===== src/rtl/gnn_result_collector.sv =====
// Collects the eight GNN output logits into a capture bank, swaps full frames into an emit bank,
// and streams one {node, logit0, logit1, argmax} record per node over valid/ready.
module gnn_result_collector #(
    parameter int DATA_WIDTH      = 21,
    parameter int FRAME_CNT_WIDTH = 8
) (
    input  logic                         clk,
    input  logic                         rst,
    input  logic signed [DATA_WIDTH-1:0] out0_node0,
    input  logic signed [DATA_WIDTH-1:0] out0_node1,
    input  logic signed [DATA_WIDTH-1:0] out0_node2,
    input  logic signed [DATA_WIDTH-1:0] out0_node3,
    input  logic signed [DATA_WIDTH-1:0] out1_node0,
    input  logic signed [DATA_WIDTH-1:0] out1_node1,
    input  logic signed [DATA_WIDTH-1:0] out1_node2,
    input  logic signed [DATA_WIDTH-1:0] out1_node3,
    input  logic                         out10_ready_node0,
    input  logic                         out10_ready_node1,
    input  logic                         out10_ready_node2,
    input  logic                         out10_ready_node3,
    input  logic                         out11_ready_node0,
    input  logic                         out11_ready_node1,
    input  logic                         out11_ready_node2,
    input  logic                         out11_ready_node3,
    output logic                         res_valid,
    input  logic                         res_ready,
    output logic [1:0]                   res_node,
    output logic signed [DATA_WIDTH-1:0] res_out0,
    output logic signed [DATA_WIDTH-1:0] res_out1,
    output logic                         res_class,
    output logic                         frame_done,
    output logic [FRAME_CNT_WIDTH-1:0]   frame_count,
    output logic                         overrun
);

    typedef enum logic {S_IDLE, S_SEND} state_t;

    // Slot 2*node + logit
    logic signed [DATA_WIDTH-1:0] w_in_dat [8];
    logic [7:0]                   w_flag;

    logic signed [DATA_WIDTH-1:0] r_cap_dat [8];
    logic signed [DATA_WIDTH-1:0] r_emt_dat [8];
    logic [7:0]                   r_cap_vld;

    state_t                       r_state;
    state_t                       w_state_nxt;

    logic                         w_cap_full;
    logic                         w_hs;
    logic                         w_last_hs;
    logic                         w_swap;
    logic                         w_load;
    logic [1:0]                   w_node_inc;
    logic [1:0]                   w_node_nxt;
    logic signed [DATA_WIDTH-1:0] w_src_o0;
    logic signed [DATA_WIDTH-1:0] w_src_o1;

    assign w_in_dat[0] = out0_node0;
    assign w_in_dat[1] = out1_node0;
    assign w_in_dat[2] = out0_node1;
    assign w_in_dat[3] = out1_node1;
    assign w_in_dat[4] = out0_node2;
    assign w_in_dat[5] = out1_node2;
    assign w_in_dat[6] = out0_node3;
    assign w_in_dat[7] = out1_node3;

    assign w_flag = {out11_ready_node3, out10_ready_node3,
                     out11_ready_node2, out10_ready_node2,
                     out11_ready_node1, out10_ready_node1,
                     out11_ready_node0, out10_ready_node0};

    assign res_valid  = (r_state == S_SEND);
    assign w_cap_full = &r_cap_vld;
    assign w_hs       = res_valid && res_ready;
    assign w_last_hs  = w_hs && (res_node == 2'd3);
    // A full bank moves to emit as soon as the emitter is idle or finishing its last record
    assign w_swap     = w_cap_full && ((r_state == S_IDLE) || w_last_hs);
    assign w_node_inc = res_node + 2'd1;

    always_ff @(posedge clk) begin
        if (rst) r_state <= S_IDLE;
        else     r_state <= w_state_nxt;
    end

    always_comb begin
        w_state_nxt = r_state;
        case (r_state)
            S_IDLE:  if (w_swap) w_state_nxt = S_SEND;
            S_SEND:  if (w_last_hs && !w_swap) w_state_nxt = S_IDLE;
            default: w_state_nxt = S_IDLE;
        endcase
    end

    // On a swap the first record comes straight from the bank being handed over
    always_comb begin
        w_load     = 1'b0;
        w_node_nxt = res_node;
        w_src_o0   = r_emt_dat[0];
        w_src_o1   = r_emt_dat[1];
        if (w_swap) begin
            w_load     = 1'b1;
            w_node_nxt = 2'd0;
            w_src_o0   = r_cap_dat[0];
            w_src_o1   = r_cap_dat[1];
        end else if (w_hs && !w_last_hs) begin
            w_load     = 1'b1;
            w_node_nxt = w_node_inc;
            w_src_o0   = r_emt_dat[{w_node_inc, 1'b0}];
            w_src_o1   = r_emt_dat[{w_node_inc, 1'b1}];
        end
    end

    always_ff @(posedge clk) begin
        if (rst) begin
            res_node    <= 2'd0;
            res_out0    <= '0;
            res_out1    <= '0;
            res_class   <= 1'b0;
            frame_done  <= 1'b0;
            frame_count <= '0;
            overrun     <= 1'b0;
            r_cap_vld   <= '0;
        end else begin
            frame_done <= w_last_hs;
            if (w_last_hs)
                frame_count <= frame_count + 1'b1;
            if (|(w_flag & r_cap_vld))
                overrun <= 1'b1;
            if (w_load) begin
                res_node  <= w_node_nxt;
                res_out0  <= w_src_o0;
                res_out1  <= w_src_o1;
                res_class <= (w_src_o1 > w_src_o0);
            end
            if (w_swap) r_cap_vld <= '0;
            else        r_cap_vld <= r_cap_vld | w_flag;
        end
    end

    // Filled slots are write-protected, so flags in the swap cycle never corrupt the outgoing bank
    always_ff @(posedge clk) begin
        for (int i = 0; i < 8; i++) begin
            if (w_flag[i] && !r_cap_vld[i])
                r_cap_dat[i] <= w_in_dat[i];
        end
        if (w_swap)
            r_emt_dat <= r_cap_dat;
    end

endmodule


===== config.mk =====
export PLATFORM = asap7
export DESIGN_NAME = gnn_result_collector
export DESIGN_NICKNAME = d
export VERILOG_FILES = /design/src/rtl/gnn_result_collector.sv
export SDC_FILE = /design/constraint.sdc
export NUM_CORES = 1
export LEC_CHECK = 0
export BUFFER_PORTS_ARGS = -buffer_cell BUFx2_ASAP7_75t_R
export CAP_MARGIN = 20
export CORE_MARGIN = 2
export CORE_UTILIZATION = 50
export CORNER = TC
export CTS_BUF_LIST = BUFx4_ASAP7_75t_R BUFx8_ASAP7_75t_R BUFx16f_ASAP7_75t_R
export DETAILED_ROUTE_END_ITERATION = 10
export GPL_ROUTABILITY_DRIVEN = 1
export PLACE_DENSITY = 0.74
export SLEW_MARGIN = 20
export SYNTH_ARGS = -nofsm -noshare
export SYNTH_HDL_FRONTEND = slang
export SYNTH_SLANG_ARGS = --single-unit
export TNS_END_PERCENT = 30

===== constraint.sdc =====
# times in ps, capacitances in fF
create_clock -name clk -period 420 [get_ports clk]
set_input_delay 21 -clock clk [delete_from_list [all_inputs] [get_ports clk]]
set_output_delay 21 -clock clk [all_outputs]
set_load 3 [all_outputs]

==> results.md, run 1 <==
* H-tree depth at 1
* Slew at the pin closest to its max-slew limit at 245 ps
* RePlAce Congestion at 0.604
* Worst clock skew at 10.6 ps
* Reg-to-reg endpoint: res_class$_SDFFE_PP0P_
* Crit-path max cell delay at 77 ps
* Site Rows at 82
* Vias at 20500
* Placement Setup Slack at -3.77 ps
* Pre-antenna DRT Iters at 6
* Worst-Skew Late Latency at 97 ps
* Tmin final at 431 ps
* Core ar. at 495 um^2
* Worst Path Buf+Inv at 1
* CP Class: reg2reg
* Final net count at 2932
* Hold WC Path Type: in2reg
* Largest fanout on the critical path at 26
* Die W at 26.4 um
* Max Clk Rate at 2320 MHz
* Worst Setup Start Kind: flop
* Delay-heaviest family, CP: compound AO/OA/AOI/OAI gates
* Final setup fails at 1
* Slowest cell on the critical path: DFFHQNx2
* Share of post-route cells with drive strength above 1 at 0.502
* Total grt overflow at 0
* Fin. Hold Viols at 0
* Final Power at 0.00246 W
* Final Cell Area at 336 um^2
* Pins Over Slew Limit at 0
* Critical path endpoint category: flop
* ANT nets after route at 0
* Post-Syn Area at 252 um^2
* RSZ-0062 raised after global routing: true
* Clock Path Buffers at 3
* First-iteration detailed-routing DRC count at 536
* CTS sink count at 400
* FF-to-FF path depth at 11
* Yosys reg bits at 400
* # Max-Cap Violations at 0
* HP Start: out0_node3[19]
* Register area share after synthesis at 0.464
* Clock transition at the registers of the reported paths at 18 ps
* First-pass GRT wire length at 9720 um
* Port Buf Inserts at 234
* Placed cell areas at 274 um^2
* CTS tree: built
* Hold path endpoint: r_cap_dat[40]$_DFFE_PP_
* DR vias/cell at 7.00
* Critical-path cell list: BUFx6f -> AND2x2 -> AO21x1 -> OA211x2 -> AO221x1 -> OAI21x1 -> OR2x2 -> AND5x1 -> AND5x1 -> AO221x1 -> AO21x2
* LEAKAGE at 345 nW
* Starting Density at 0.508
* Failing checks: negative setup slack
* Vias in the first global route at 17600
* Root Driver: BUFx8
* Netlist cell types at 40
* Antenna Diode Count at 0
* VDD IR max at 0.00361 V
* Ys async rst share at 0
* Gr usage total at 0.107
* Syn_nets at 1998
* Post-synth top flop: DFFHQNx1
* CTS buffer count at 22
* Period utilisation layout at 1.03
* Total detailed-routing wirelength at 7020 um
* Overall die area at 699 um^2
* Data arrival, critical path at 507 ps
* Largest net degree at the start of global routing at 101
* Slew margin rel. at 0.235
* Die H at 26.4 um
* Worst EP required at 497 ps
* Setup ws final at -10.5 ps
* Syn Inst Count at 1819
* Cell Pwr Density at 7320 nW/um^2
* Mean Syn Cell Area at 0.138 um^2
* DR WL/cell at 2.39 um
* Worst reg2reg setup slack at -11 ps
* Worst hold stages at 5
* Yosys warnings at 1
* Dpl hpwl at 4710 um
* Reg2reg start: res_node[0]$_SDFFE_PP0P_
* Syn-to-layout area delta at 33.5%
* Post-layout util at 0.678
* Outcome: finished, violations left
* Remaining DRCs at 0
* I/O pin cnt at 235
## how the worst max path moves through the flow
stage | to | depth (start not counted) | startpoint | slack, ps
finish | res_class$_SDFFE_PP0P_ | 11 | res_node[0]$_SDFFE_PP0P_ | -11
CTS | res_class$_SDFFE_PP0P_ | 11 | res_node[0]$_SDFFE_PP0P_ | -6
global route | res_class$_SDFFE_PP0P_ | 11 | r_cap_vld[0]$_SDFF_PP0_ | -18
detailed placement | res_class$_SDFFE_PP0P_ | 11 | res_node[1]$_SDFFE_PP0P_ | -4
global placement | res_class$_SDFFE_PP0P_ | 11 | res_node[0]$_SDFFE_PP0P_ | 2
floorplan | res_class$_SDFFE_PP0P_ | 11 | res_node[0]$_SDFFE_PP0P_ | -3
## cells in the final DEF (no fill, tap or decap), drive strengths merged, types with 4 or more instances in the layout
master / n
BUF: 1078
DFFHQN: 400
AO21: 202
NOR2: 178
AND3: 157
AOI21: 141
INV: 125
NAND2: 100
OA21: 70
OA211: 63
AND2: 61
OR3: 35
OR2: 34
AO221: 27
AO31: 21
XNOR2: 14
OA31: 12
OAI21: 9
MAJ: 8
XOR2: 7
AO211: 5
AO22: 4
## cells by family (layout without fill, tap and decap cells)
| kind of cell | count (synthesis) | count (layout) | share of synthesized area |
|---|---|---|---|
| compound gates | 561 | 561 | 0.254 |
| simple gates | 575 | 575 | 0.202 |
| buf+inv | 254 | 1204 | 0.0626 |
| fa+ha+maj | 8 | 8 | 0.00417 |
| xor+xnor | 21 | 21 | 0.0135 |
| flops | 400 | 400 | 0.464 |
## routing by layer
| layer | vias to the layer above | wire [um] | track usage |
|---|---|---|---|
| M7 | - | 0 | 0 |
| M6 | 2 | 0 | 0 |
| M5 | 4 | 338 | 0.0259 |
| M4 | 217 | 667 | 0.0298 |
| M3 | 1262 | 3550 | 0.228 |
| M2 | 11000 | 2470 | 0.237 |
| M1 | 8037 | - | - |
## power breakdown
part / total, W / switching (W) / leakage [nW] / internal (W)
clock: 0.000818 / 0.000393 / 13.5 / 0.000425
sequential: 0.00129 / 0.0000653 / 88.6 / 0.00122
combinational: 0.000352 / 0.000134 / 243 / 0.000218
## cells in the mapped netlist (all sizes together), types with 21 or more instances
| master | instances | share of area |
|---|---|---|
| DFFHQN | 400 | 0.46 |
| AO21 | 202 | 0.070 |
| NOR2 | 178 | 0.062 |
| AND3 | 157 | 0.055 |
| AOI21 | 141 | 0.065 |
| BUF | 136 | 0.042 |
| INV | 118 | 0.021 |
| NAND2 | 100 | 0.035 |
| OA21 | 70 | 0.028 |
| OA211 | 63 | 0.029 |
| AND2 | 61 | 0.021 |
| OR3 | 35 | 0.012 |
| OR2 | 34 | 0.012 |
| AO221 | 27 | 0.016 |
| AO31 | 21 | 0.019 |
## tightest hold or removal path, delay by kind of cell
| kind | cells | cell delay (ps) |
|---|---|---|
| buffers and inverters | 4 | 68 |
| AOI/OAI and AO/OA | 1 | 20 |
## state kept, by name, indices dropped and copies added (netlist names)
register,cells
r_emt_dat,168
r_cap_vld,8
res_out1,21
frame_done,1
res_node,2
overrun,1
res_class,1
r_cap_dat,168
res_valid,1
frame_count,8
res_out0,21
## repair_timing
action / 4_1_cts / 5_1_grt
endpoints found under the setup margin: 1 / 1
cloned: 1 / 1
hold buffers: 450 / 240
pin swaps: 2 / 3
gates resized for setup: 2 / 8
setup buffers: 2 / 2
endpoints found under the hold margin: 183 / 172
## final cells by class
type	instances	area [um^2]
clock buffers	32	8.44
repair buffers	1046	80.6
flip-flops and latches	400	117
inverters	118	5.21
fillers	2231	159
multi-input cells	1165	119
clock inverters	8	0.744
well taps	164	4.78
## through the flow
stage,hold slack [ps],instances,TNS (ps)
detailed placement,46.1,2193,-3.77
global placement,45.9,2193,0
global route,-0.468,2933,-18.3
floorplan,16.7,1819,-3.14
finish,0.322,2933,-10.5
CTS,-52.6,2686,-6.25
No activity file was read; power rests on OpenSTA's default activity.
==> run 2: changes to the inputs <==
==> constraint.sdc (replaced) <==
# times in ps, capacitances in fF
create_clock -name clk -period 420 [get_ports clk]
set_input_delay 63 -clock clk [delete_from_list [all_inputs] [get_ports clk]]
set_output_delay 63 -clock clk [all_outputs]
set_load 3 [all_outputs]
==> results.md, run 2 (synthesis gave the netlist of run 1 again) <==
* First-pass GRT wire length at 9150 um (was 9720 um)
* Final Cell Area at 300 um^2 (was 336 um^2)
* CP Class: reg2reg (unchanged)
* Commonest cells after routing, fill and taps aside: BUFx2, DFFHQNx1, AO21x1, NOR2x1, AND3x1 (unchanged)
* Critical path endpoint category: flop (unchanged)
* VDD IR max at 0.00365 V (was 0.00361 V)
* Die W at 26.4 um (unchanged)
* Largest net degree at the start of global routing at 101 (unchanged)
* Data arrival, critical path at 506 ps (was 507 ps)
* CTS tree: built (unchanged)
* Worst reg2reg setup slack at -10 ps (was -11 ps)
* Max Clk Rate at 2330 MHz (was 2320 MHz)
* Setup tns final at -10.0 ps (was -10.5 ps)
* Starting Density at 0.508 (unchanged)
* Die H at 26.4 um (unchanged)
* RePlAce Congestion at 0.600 (was 0.604)
* ANT nets after route at 0 (unchanged)
* Slew at the pin closest to its max-slew limit at 248 ps (was 245 ps)
* # Max-Cap Violations at 0 (unchanged)
* Worst-Skew Late Latency at 96 ps (was 97 ps)
* Period utilisation layout at 1.02 (was 1.03)
* RSZ-0062 raised after global routing: true (unchanged)
* Slew margin rel. at 0.226 (was 0.235)
* Remaining DRCs at 0 (unchanged)
* Setup ws final at -10.0 ps (was -10.5 ps)
* Placed Cells at 2193 (unchanged)
* Fin. Hold Viols at 0 (unchanged)
* Hold WC Path Type: in2reg (unchanged)
* Final net count at 2432 (was 2932)
* Vias at 17700 (was 20500)
* Non-Filler Instances at 2432 (was 2933)
* Failing checks: negative setup slack (unchanged)
* CTS sink count at 400 (unchanged)
* H-tree depth at 1 (unchanged)
* First-iteration detailed-routing DRC count at 501 (was 536)
* Dpl hpwl at 4650 um (was 4710 um)
* Worst EP required at 496 ps (was 497 ps)
* Gr usage total at 0.100 (was 0.107)
* Most common cell after layout, fill and taps aside: BUFx2 (unchanged)
* Tmin final at 430 ps (was 431 ps)
* Outcome: finished, violations left (unchanged)
* Final Power at 0.00233 W (was 0.00246 W)
* LEAKAGE at 311 nW (was 345 nW)
* Site Rows at 82 (unchanged)
* Antenna Diode Count at 0 (unchanged)
* Worst Setup Start Kind: flop (unchanged)
* Syn-to-layout area delta at 19.2% (was 33.5%)
* I/O pin cnt at 235 (unchanged)
* Pins Over Slew Limit at 0 (unchanged)
* Fillcell total at 2469 (was 2231)
* Total detailed-routing wirelength at 6040 um (was 7020 um)
* Largest fanout on the critical path at 7 (was 26)
* Root Driver: BUFx8 (unchanged)
* Worst clock skew at 11.2 ps (was 10.6 ps)
* Vias in the first global route at 16400 (was 17600)
* DR WL/cell at 2.48 um (was 2.39 um)
* Share of post-route cells with drive strength above 1 at 0.394 (was 0.502)
* Placed cell areas at 274 um^2 (about the same)
* Clock transition at the registers of the reported paths at 19 ps (was 18 ps)
* Overall die area at 699 um^2 (unchanged)
* CTS buffer count at 22 (unchanged)
* Cell Pwr Density at 7770 nW/um^2 (was 7320 nW/um^2)
* Total grt overflow at 0 (unchanged)
* Min Hold Slack at 3.33 ps (was 0.322 ps)
* Port Buf Inserts at 234 (unchanged)
* Clock Path Buffers at 3 (unchanged)
* Core ar. at 495 um^2 (unchanged)
* Pre-antenna DRT Iters at 4 (was 6)
* DR vias/cell at 7.29 (was 7.00)
* Top Registers: r_cap_dat: 168 flops, r_emt_dat: 168 flops (unchanged)
* Final setup fails at 1 (unchanged)
run 2: cell types whose count changed in the layout (fill, tap and decap cells not counted), sizes merged:
cell	change
BUF	-500
INV	-1
run 2: area by class of cell:
class,instances,area (um^2),area share
Clock buffer,32,8.51,0.0284
Sequential cell,400,117,0.389
Tap cell,164,4.78,0.0159
Clock inverter,7,0.846,0.00282
Inverter,118,5.21,0.0174
Multi-Input combinational cell,1165,120,0.400
Timing Repair Buffer,546,44.1,0.147
run 2: metrics by stage:
| step | setup slack, ps | utilization |
|---|---|---|
| final | -10.0 | 0.606 |
| after global routing | -15.5 | 0.606 |
| after CTS | -1.52 | 0.603 |
| after detailed placement | -11.1 | 0.553 |
| after global placement | -8.96 | 0.553 |
| after floorplan | -3.14 | - |
run 2: worst paths after layout:
| kind | startpoint | end | cells past startpoint |
|---|---|---|---|
| worst max-delay path | res_node[0]$_SDFFE_PP0P_ | res_class$_SDFFE_PP0P_ | 12 |
| worst max register to register | res_node[0]$_SDFFE_PP0P_ | res_class$_SDFFE_PP0P_ | 12 |
| worst min register to register | r_emt_dat[72]$_DFFE_PP_ | r_emt_dat[72]$_DFFE_PP_ | 1 |
| worst min-delay path | out1_node0[6] | r_cap_dat[132]$_DFFE_PP_ | 3 |
run 2: timing repair:
item                                    CTS  global route
setup buffers                             9             0
resized for setup                        22             4
hold buffers                            177             9
hold endpoints to repair                179             9
pin swaps                                 7             1
gates cloned                              2             1
endpoints found under the setup margin    1             1
run 2: worst max-delay path, stage by stage, from the launching register on:
cell,delay [ps]
DFFHQNx2,76
NOR2x2,19
OR3x1,41
BUFx6f,26
BUFx6f,20
OR3x1,34
AO31x2,25
XOR2x2,33
AND2x2,20
AND5x2,36
AND5x2,36
AO221x1,25
AO21x2,21
run 2: metal layers:
layer | GRT usage | wire length (um) | up-vias
M1 | - | - | 7036
M2 | 0.227 | 2250 | 9503
M3 | 0.207 | 2900 | 1006
M4 | 0.0293 | 619 | 192
M5 | 0.0257 | 267 | 2
M6 | 0 | 0 | 2
M7 | 0 | 0 | -
run 2: where the power goes:
group	total [W]	internal [W]	switching [W]
combinational	0.000221	0.000128	0.0000934
clock	0.000822	0.000431	0.000391
sequential	0.00129	0.00122	0.0000633
total	0.00233	0.00178	0.000548
